`config.mk`:
```
export PLATFORM = asap7
export DESIGN_NAME = wb_regfile
export DESIGN_NICKNAME = d
export VERILOG_FILES = /design/src/rtl/wb_regfile.sv
export SDC_FILE = /design/constraint.sdc
export NUM_CORES = 1
export LEC_CHECK = 0
export BUFFER_PORTS_ARGS = -buffer_cell BUFx2_ASAP7_75t_R
export CORE_ASPECT_RATIO = 2
export CORE_MARGIN = 1.5
export CORE_UTILIZATION = 37
export CORNER = WC
export CTS_BUF_LIST = BUFx8_ASAP7_75t_R
export DETAILED_ROUTE_END_ITERATION = 16
export GPL_TIMING_DRIVEN = 0
export SLEW_MARGIN = 15
export SYNTH_ARGS = -nofsm -noshare
export SYNTH_HDL_FRONTEND = slang
export SYNTH_SLANG_ARGS = --single-unit
```
`constraint.sdc`:
```
# times in ps, capacitances in fF
create_clock -name clk -period 430 [get_ports clk]
set_clock_uncertainty 10 [all_clocks]
set_input_delay 64.5 -clock clk [delete_from_list [all_inputs] [get_ports clk]]
set_output_delay 64.5 -clock clk [all_outputs]
set_load 1 [all_outputs]
```
`src/rtl/wb_regfile.sv`:
```
// ---------------------------------------------------------------------------
// wb_regfile
//
// Architectural register file written by the write-back stage, with two
// combinational read ports for decode and a per-register busy scoreboard
// that tells decode when an operand's producer has issued but not yet
// written back.
//
// Optional feature macro: RF_BYPASS_EN
//   defined   - a same-cycle write-back is forwarded to matching read ports
//               and resolves that port's hazard in the same cycle.
//   undefined - reads show the pre-write value and a same-cycle write-back
//               to a read address still stalls for one more cycle.
//
// Ports:
//   clk         system clock, rising edge
//   rst_n       synchronous active-low reset (clears registers and busy bits)
//   wr_en       write-back valid
//   wr_addr     write-back destination register
//   write_data  write-back data
//   rd_addr_a   read port A address
//   rd_addr_b   read port B address
//   rd_use_a    decode consumes port A this cycle
//   rd_use_b    decode consumes port B this cycle
//   rd_data_a   read port A data
//   rd_data_b   read port B data
//   issue_en    instruction with a destination leaves decode
//   issue_dst   that instruction's destination register
//   flush       pipeline flush, clears all busy bits
//   hazard      decode must stall this cycle
//   busy_vec    registered scoreboard bits
// ---------------------------------------------------------------------------
module wb_regfile #(
    parameter int DATA_W   = 24,
    parameter int NUM_REGS = 8,
    parameter int ADDR_W   = 3
) (
    input  logic                clk,
    input  logic                rst_n,
    input  logic                wr_en,
    input  logic [ADDR_W-1:0]   wr_addr,
    input  logic [DATA_W-1:0]   write_data,
    input  logic [ADDR_W-1:0]   rd_addr_a,
    input  logic [ADDR_W-1:0]   rd_addr_b,
    input  logic                rd_use_a,
    input  logic                rd_use_b,
    output logic [DATA_W-1:0]   rd_data_a,
    output logic [DATA_W-1:0]   rd_data_b,
    input  logic                issue_en,
    input  logic [ADDR_W-1:0]   issue_dst,
    input  logic                flush,
    output logic                hazard,
    output logic [NUM_REGS-1:0] busy_vec
);

    logic [DATA_W-1:0]   regs [NUM_REGS];
    logic [NUM_REGS-1:0] busy;

    logic wr_hit_a;
    logic wr_hit_b;
    logic pend_a;
    logic pend_b;

    always_ff @(posedge clk) begin
        if (!rst_n) begin
            for (int i = 0; i < NUM_REGS; i++) begin
                regs[i] <= '0;
            end
            busy <= '0;
        end else begin
            // A write-back always commits, even alongside a flush.
            if (wr_en) begin
                regs[wr_addr] <= write_data;
            end

            if (flush) begin
                busy <= '0;
            end else begin
                if (wr_en) begin
                    busy[wr_addr] <= 1'b0;
                end
                // Placed after the clear so a new producer of the same
                // register keeps ownership.
                if (issue_en) begin
                    busy[issue_dst] <= 1'b1;
                end
            end
        end
    end

    assign wr_hit_a = wr_en && (wr_addr == rd_addr_a);
    assign wr_hit_b = wr_en && (wr_addr == rd_addr_b);

`ifdef RF_BYPASS_EN
    assign rd_data_a = wr_hit_a ? write_data : regs[rd_addr_a];
    assign rd_data_b = wr_hit_b ? write_data : regs[rd_addr_b];
    assign pend_a    = busy[rd_addr_a] & ~wr_hit_a;
    assign pend_b    = busy[rd_addr_b] & ~wr_hit_b;
`else
    // Without forwarding the read still sees the old value, so a write in
    // flight to the read address must stall like a busy register.
    assign rd_data_a = regs[rd_addr_a];
    assign rd_data_b = regs[rd_addr_b];
    assign pend_a    = busy[rd_addr_a] | wr_hit_a;
    assign pend_b    = busy[rd_addr_b] | wr_hit_b;
`endif

    assign hazard   = (rd_use_a & pend_a) | (rd_use_b & pend_b);
    assign busy_vec = busy;

endmodule

```
==> results.toml, run 1 <==
[finish]
final_cell_count_no_fill = 2041
area_growth_pct = 12.35
fillers = 2739
layout.nets = 1835
fin_area_um2 = 216.0
regArea_um2 = 58.32
multi_input_area_um2 = 97.10
drive_gt1_frac = 0.5163
diodes = 0

[grt]
grt_pass1_wl_mm = 8.764
grt_overflow_total = 0
grt_util_all_layers = 0.1101
grt_max_degree = 18
grt_pass1_vias = 13993

[clocking]
hold_buffers = 0
cts_buffers = 17
clk_pin_slew_ps = 30
clock_path_buffers = 2
root_buffer = "BUFx8"
cts_tree = "built"
clock-sinks = 200
clk_latency_ps = 99
ctsHtreeMaxLevel = 4

[place]
gp_congestion = 0.6082
portBuffers = 93
post-place-ws_ps = -59.39
dpl_cell_area_um2 = 205.9
dpl.cell_count = 1947
dp_hpwl_mm = 4.805

[routing]
dr.pass1.iters = 7
drt-initial-drc-count = 313
drc = 0
ant_nets = 0
vias = 15593
routedWlPerCell_um = 3.082
vias_per_cell = 7.640
routed_wl_mm = 6.291

[yosys]
seq_area_frac_synth = 0.3033
netlist_instances = 1618
ys_ff_latch = 200
avgSynthCellArea_um2 = 0.1188
synth_comb_area_leader = "compound AO/OA/AOI/OAI gates"
synth_commonest_cells = "NAND2x1, OA211x2, BUFx2"
synthTopCellsByArea = "DFFHQNx1, OA211x2, NAND2x1"
synth_top_cell_area_share = 0.3033
synth.most_common_cell = "NAND2x1"
synth_nets = 1661
synthXorXnorAreaFrac = 0.005005
synth_simple_gate_area_share = 0.2159
yosysTopAreaCell = "DFFHQNx1"
synth-compound-area-share = 0.2841
synthesis.yosys.warnings = 1
ys_types = 24
synth_fa_ha_area_frac = 0
synthArstFlopShare = 0
synthFlopType = "DFFHQNx1"
netlist_area_um2 = 192.3

[die]
dieArea_um2 = 673.7
die_h_um = 35.24
pin_count = 100
initial_utilization = 0.3750
die_width_um = 19.12
core_area_um2 = 512.7
rows = 118

[timing]
drv_slew = 0
fmax_ghz = 1.913
grt_setup_unrepaired = "true"
fin_crit_sh = 1.216
worst_slack_ps = -92.76
worst_pin_slew_ps = 126.7
period_needed_ps = 522.8
finalSetupViolations = 49
final-hold-violation-count = 0
slew-limit-headroom = 0.6041

[worst_setup_path]
r2r_cells = 5
start_kind = "register"
rr_endpoint = "regs[6][13]$_SDFFCE_PN0P_"
reg2reg_slack_ps = 154
cp_max_fo = 3
critical_path_class = "register to output port"
arrival_ps = 448
r2r_start = "regs[6][13]$_SDFFCE_PN0P_"
worstPathRequired_ps = 356
cp-end-kind = "output port"

[power]
leakage_nw = 3233
power.density_mw_per_mm2 = 4617
vdd_ir_drop_max_mv = 2.170

[hold_path]
hp-start = "issue_dst[1]"
worstHoldPathType = "primary input to register"
hold_depth = 3
min_to = "busy_vec[3]$_SDFF_PP0_"

[flow_run]
cap_violations = 0

[outcome]
violations = "setup timing"
outcome = "finished with violations"
-- cell usage in the layout, fill, tap and decap left out --
cell type and n:
DFFHQNx1 200, XNOR2x2 6, NAND2x1 343, BUFx4f 8, INVx1 114, AND4x1 2, NOR2x1 50, AND2x2 4
INVx6 3, AND2x4 7, OR4x1 1, INVx3 2, INVx4 1, BUFx3 74, AND3x1 2, OR3x1 54
CKINVDCx5p33 1, NAND2x2 1, INVx2 9, AO22x2 1, INVx5 2, AO32x1 8, BUFx2 311, BUFx6f 82
OA211x2 342, BUFx8 17, OA21x2 49, BUFx12f 8, AO21x1 99, OR3x2 4
-- per-stage QoR --
step | utilization | TNS, ps | total power [mW] | hold WS, ps
CTS | 0.4203 | -1538 | 0.9976 | 19.96
detailed placement | 0.4017 | -2407 | 0.7144 | 128.5
global placement | 0.4017 | -2322 | 0.7132 | 126.4
global route | 0.4214 | -1988 | 1.020 | 19.13
finish | 0.4214 | -1599 | 0.9975 | 26.98
floorplan | - | 0 | 0.6549 | 96.18
-- power breakdown --
group | total, mW | internal, mW | switching, mW
combinational | 0.242 | 0.125 | 0.114
clock | 0.287 | 0.118 | 0.169
sequential | 0.468 | 0.454 | 0.0139
-- flip-flops by register name (all words and copies together), names as in the netlist --
signal	cells
busy_vec	8
regs	192
-- cell families after synthesis --
| family | count (synthesis) |
|---|---|
| simple gates | 468 |
| flops | 200 |
| compound gates | 499 |
| xor+xnor | 6 |
| buf+inv | 445 |
-- what timing repair did --
action,4_1_cts,5_1_grt
setup buffers,56,6
pin swaps,129,31
setup endpoints to repair,49,49
gates resized for setup,59,3
-- area by class of cell --
type,instances,area share
Clock buffer,17,0.01377
Timing Repair Buffer,155,0.05467
Sequential cell,200,0.2700
Buffer,328,0.1496
Tap cell,236,0.03186
Inverter,117,0.02389
Multi-Input combinational cell,973,0.4495
Clock inverter,15,0.006749
-- critical path, cell delays in order (launching register included) --
cell and delay, ps:
DFFHQNx1 103, NAND2x1 20, OA211x2 54, OA21x2 38, OR4x1 60, AO22x2 45, BUFx3 28
-- worst max-delay path by stage --
stage	to	cells past startpoint	slack, ps	from
final	hazard	6	-93	busy_vec[3]$_SDFF_PP0_
after global routing	hazard	6	-104	busy_vec[3]$_SDFF_PP0_
after CTS	hazard	6	-94	busy_vec[3]$_SDFF_PP0_
after detailed placement	rd_data_a[11]	8	-59	rd_addr_a[0]
after global placement	rd_data_a[14]	8	-58	rd_addr_a[0]
after floorplan	rd_data_a[10]	7	51	rd_addr_a[1]
-- layer usage --
layer	track usage	vias to the layer above	routed length (um)
M1	-	5692	-
M2	0.2044	8728	1989
M3	0.2617	1024	3509
M4	0.02406	145	526
M5	0.03647	2	263
M6	0	2	0
M7	0	-	2
(Power assumes the default switching activity.)
==> run 2: changes to the inputs <==
--- a/config.mk
+++ b/config.mk
@@ -13,6 +13,7 @@
 export CTS_BUF_LIST = BUFx8_ASAP7_75t_R
 export DETAILED_ROUTE_END_ITERATION = 16
 export GPL_TIMING_DRIVEN = 0
+export MAX_ROUTING_LAYER = M5
 export SLEW_MARGIN = 15
 export SYNTH_ARGS = -nofsm -noshare
 export SYNTH_HDL_FRONTEND = slang
==> run 2 against run 1 <==
The run still ends with setup timing unresolved. Cell area hardly changed. Fmax is 0.15% lower. Non-clock buffer count up 1. Critical endpoint unchanged. Largest power group unchanged.
==> results.toml, run 2 (synthesized netlist as in run 1, its figures left out) <==
[grt]
grt_pass1_vias = 13984
grt_max_degree = 18
grt_pass1_wl_mm = 8.754
grt_overflow_total = 0
grt_util_all_layers = 0.1434

[routing]
wl_m4_um = 485
drc = 0
routedWlPerCell_um = 3.083
vias = 15417
dr.pass1.iters = 4
m2Wirelength_mm = 2.031
drt-initial-drc-count = 327
vias_per_cell = 7.550
routed-wl-m3_mm = 3.537
routed_wl_mm = 6.295
ant_nets = 0

[clocking]
ctsHtreeMaxLevel = 4
clk_latency_ps = 100
clock_path_buffers = 2
cts_tree = "built"
cts_buffers = 17
hold_buffers = 0
clk_pin_slew_ps = 31
clock-sinks = 200
root_buffer = "BUFx8"

[timing]
slew-limit-headroom = 0.6034
fmax_ghz = 1.910
setup_tns_ps = -1624
fin_crit_sh = 1.218
worst_pin_slew_ps = 126.9
grt_setup_unrepaired = "true"
drv_slew = 0
finalSetupViolations = 49
period_needed_ps = 523.6
worst_slack_ps = -93.57
hold_slack_ps = 25.83
final-hold-violation-count = 0

[finish]
layout.nets = 1836
regMostFlops = "regs"
layout_commonest_cell = "NAND2x1"
regArea_um2 = 58.32
final_cell_count_no_fill = 2042
largest_reg_flops = 192
final_core_util = 0.4215
diodes = 0
final_cell_mix = "NAND2x1, OA211x2, BUFx2"
fillers = 2738
multi_input_area_um2 = 97.10
drive_gt1_frac = 0.5166
area_growth_pct = 12.38
fin_area_um2 = 216.1

[hold_path]
hp-start = "issue_dst[1]"
worstHoldPathType = "primary input to register"

[worst_setup_path]
worstPathRequired_ps = 356
critical_path_class = "register to output port"
rr_endpoint = "regs[6][13]$_SDFFCE_PN0P_"
endpoint = "hazard"
r2r_start = "regs[6][13]$_SDFFCE_PN0P_"
r2r_cells = 5
reg2reg_slack_ps = 155
cp-end-kind = "output port"
crit_start = "busy_vec[3]$_SDFF_PP0_"
start_kind = "register"
cp_max_fo = 3
arrival_ps = 449

[place]
dpl.cell_count = 1947
post-place-ws_ps = -59.45
gp_congestion = 0.6679
dpl_cell_area_um2 = 205.9
dp_hpwl_mm = 4.805
portBuffers = 93

[power]
internal-power_uw = 697.2
vdd_ir_drop_max_mv = 2.183
p_sw_uw = 297.4
swShare = 0.2981
clockPowerShare = 0.288
p_total_uw = 997.9
power_frac_comb = 0.243
leakage_nw = 3234
power.density_mw_per_mm2 = 4618
p_seq_frac = 0.469

[die]
initial_utilization = 0.3750
die_h_um = 35.24
die_width_um = 19.12
pin_count = 100
core_area_um2 = 512.7
rows = 118
dieArea_um2 = 673.7

[outcome]
violations = "setup timing"
outcome = "finished with violations"

[flow_run]
cap_violations = 0
==> run 2: cell types whose count changed in the layout (fill, tap and decap cells not counted), sizes merged <==
cell | before | now
BUF | 500 | 501
==> run 2: worst max-delay path, stage by stage, from the launching register on <==
cell	delay (ps)
DFFHQNx1	104
NAND2x1	20
OA211x2	54
OA21x2	38
OR4x1	60
AO22x2	45
BUFx3	28
==> run 2: area by class of cell <==
cell class,count,area share
Buffer,328,0.1496
Clock buffer,17,0.01376
Clock inverter,15,0.006747
Inverter,117,0.02389
Multi-Input combinational cell,973,0.4494
Sequential cell,200,0.2699
Tap cell,236,0.03185
Timing Repair Buffer,156,0.05492
==> run 2: what timing repair did <==
action | CTS | global route
setup buffers | 56 | 7
endpoints found under the setup margin | 49 | 49
gates resized for setup | 59 | 2
pin swaps | 129 | 30
==> run 2: per-layer routing <==
layer	vias up	part of all wire	track usage
M4	135	0.077	0.02435
M5	0	0.038	0.03307
M3	919	0.56	0.2630
M2	8669	0.32	0.2060
M7	-	0	-
M1	5694	-	-
M6	0	0	-
==> run 2: worst min path at each step <==
stage / end / cells after the start / slack, ps
after floorplan: busy_vec[4]$_SDFF_PP0_ / 2 / 96
after global placement: busy_vec[0]$_SDFF_PP0_ / 3 / 126
after detailed placement: busy_vec[2]$_SDFF_PP0_ / 3 / 128
after CTS: busy_vec[4]$_SDFF_PP0_ / 3 / 20
after global routing: busy_vec[4]$_SDFF_PP0_ / 3 / 18
final: busy_vec[3]$_SDFF_PP0_ / 3 / 26
==> run 2: power by group through the flow <==
stage / Sequential, mW / Clock (mW) / Combinational (mW)
6_report: 0.468 / 0.287 / 0.243
5_1_grt: 0.469 / 0.300 / 0.251
4_1_cts: 0.469 / 0.289 / 0.240
3_5_place_dp: 0.485 / 0 / 0.229
3_3_place_gp: 0.485 / 0 / 0.228
2_1_floorplan: 0.484 / 0 / 0.171
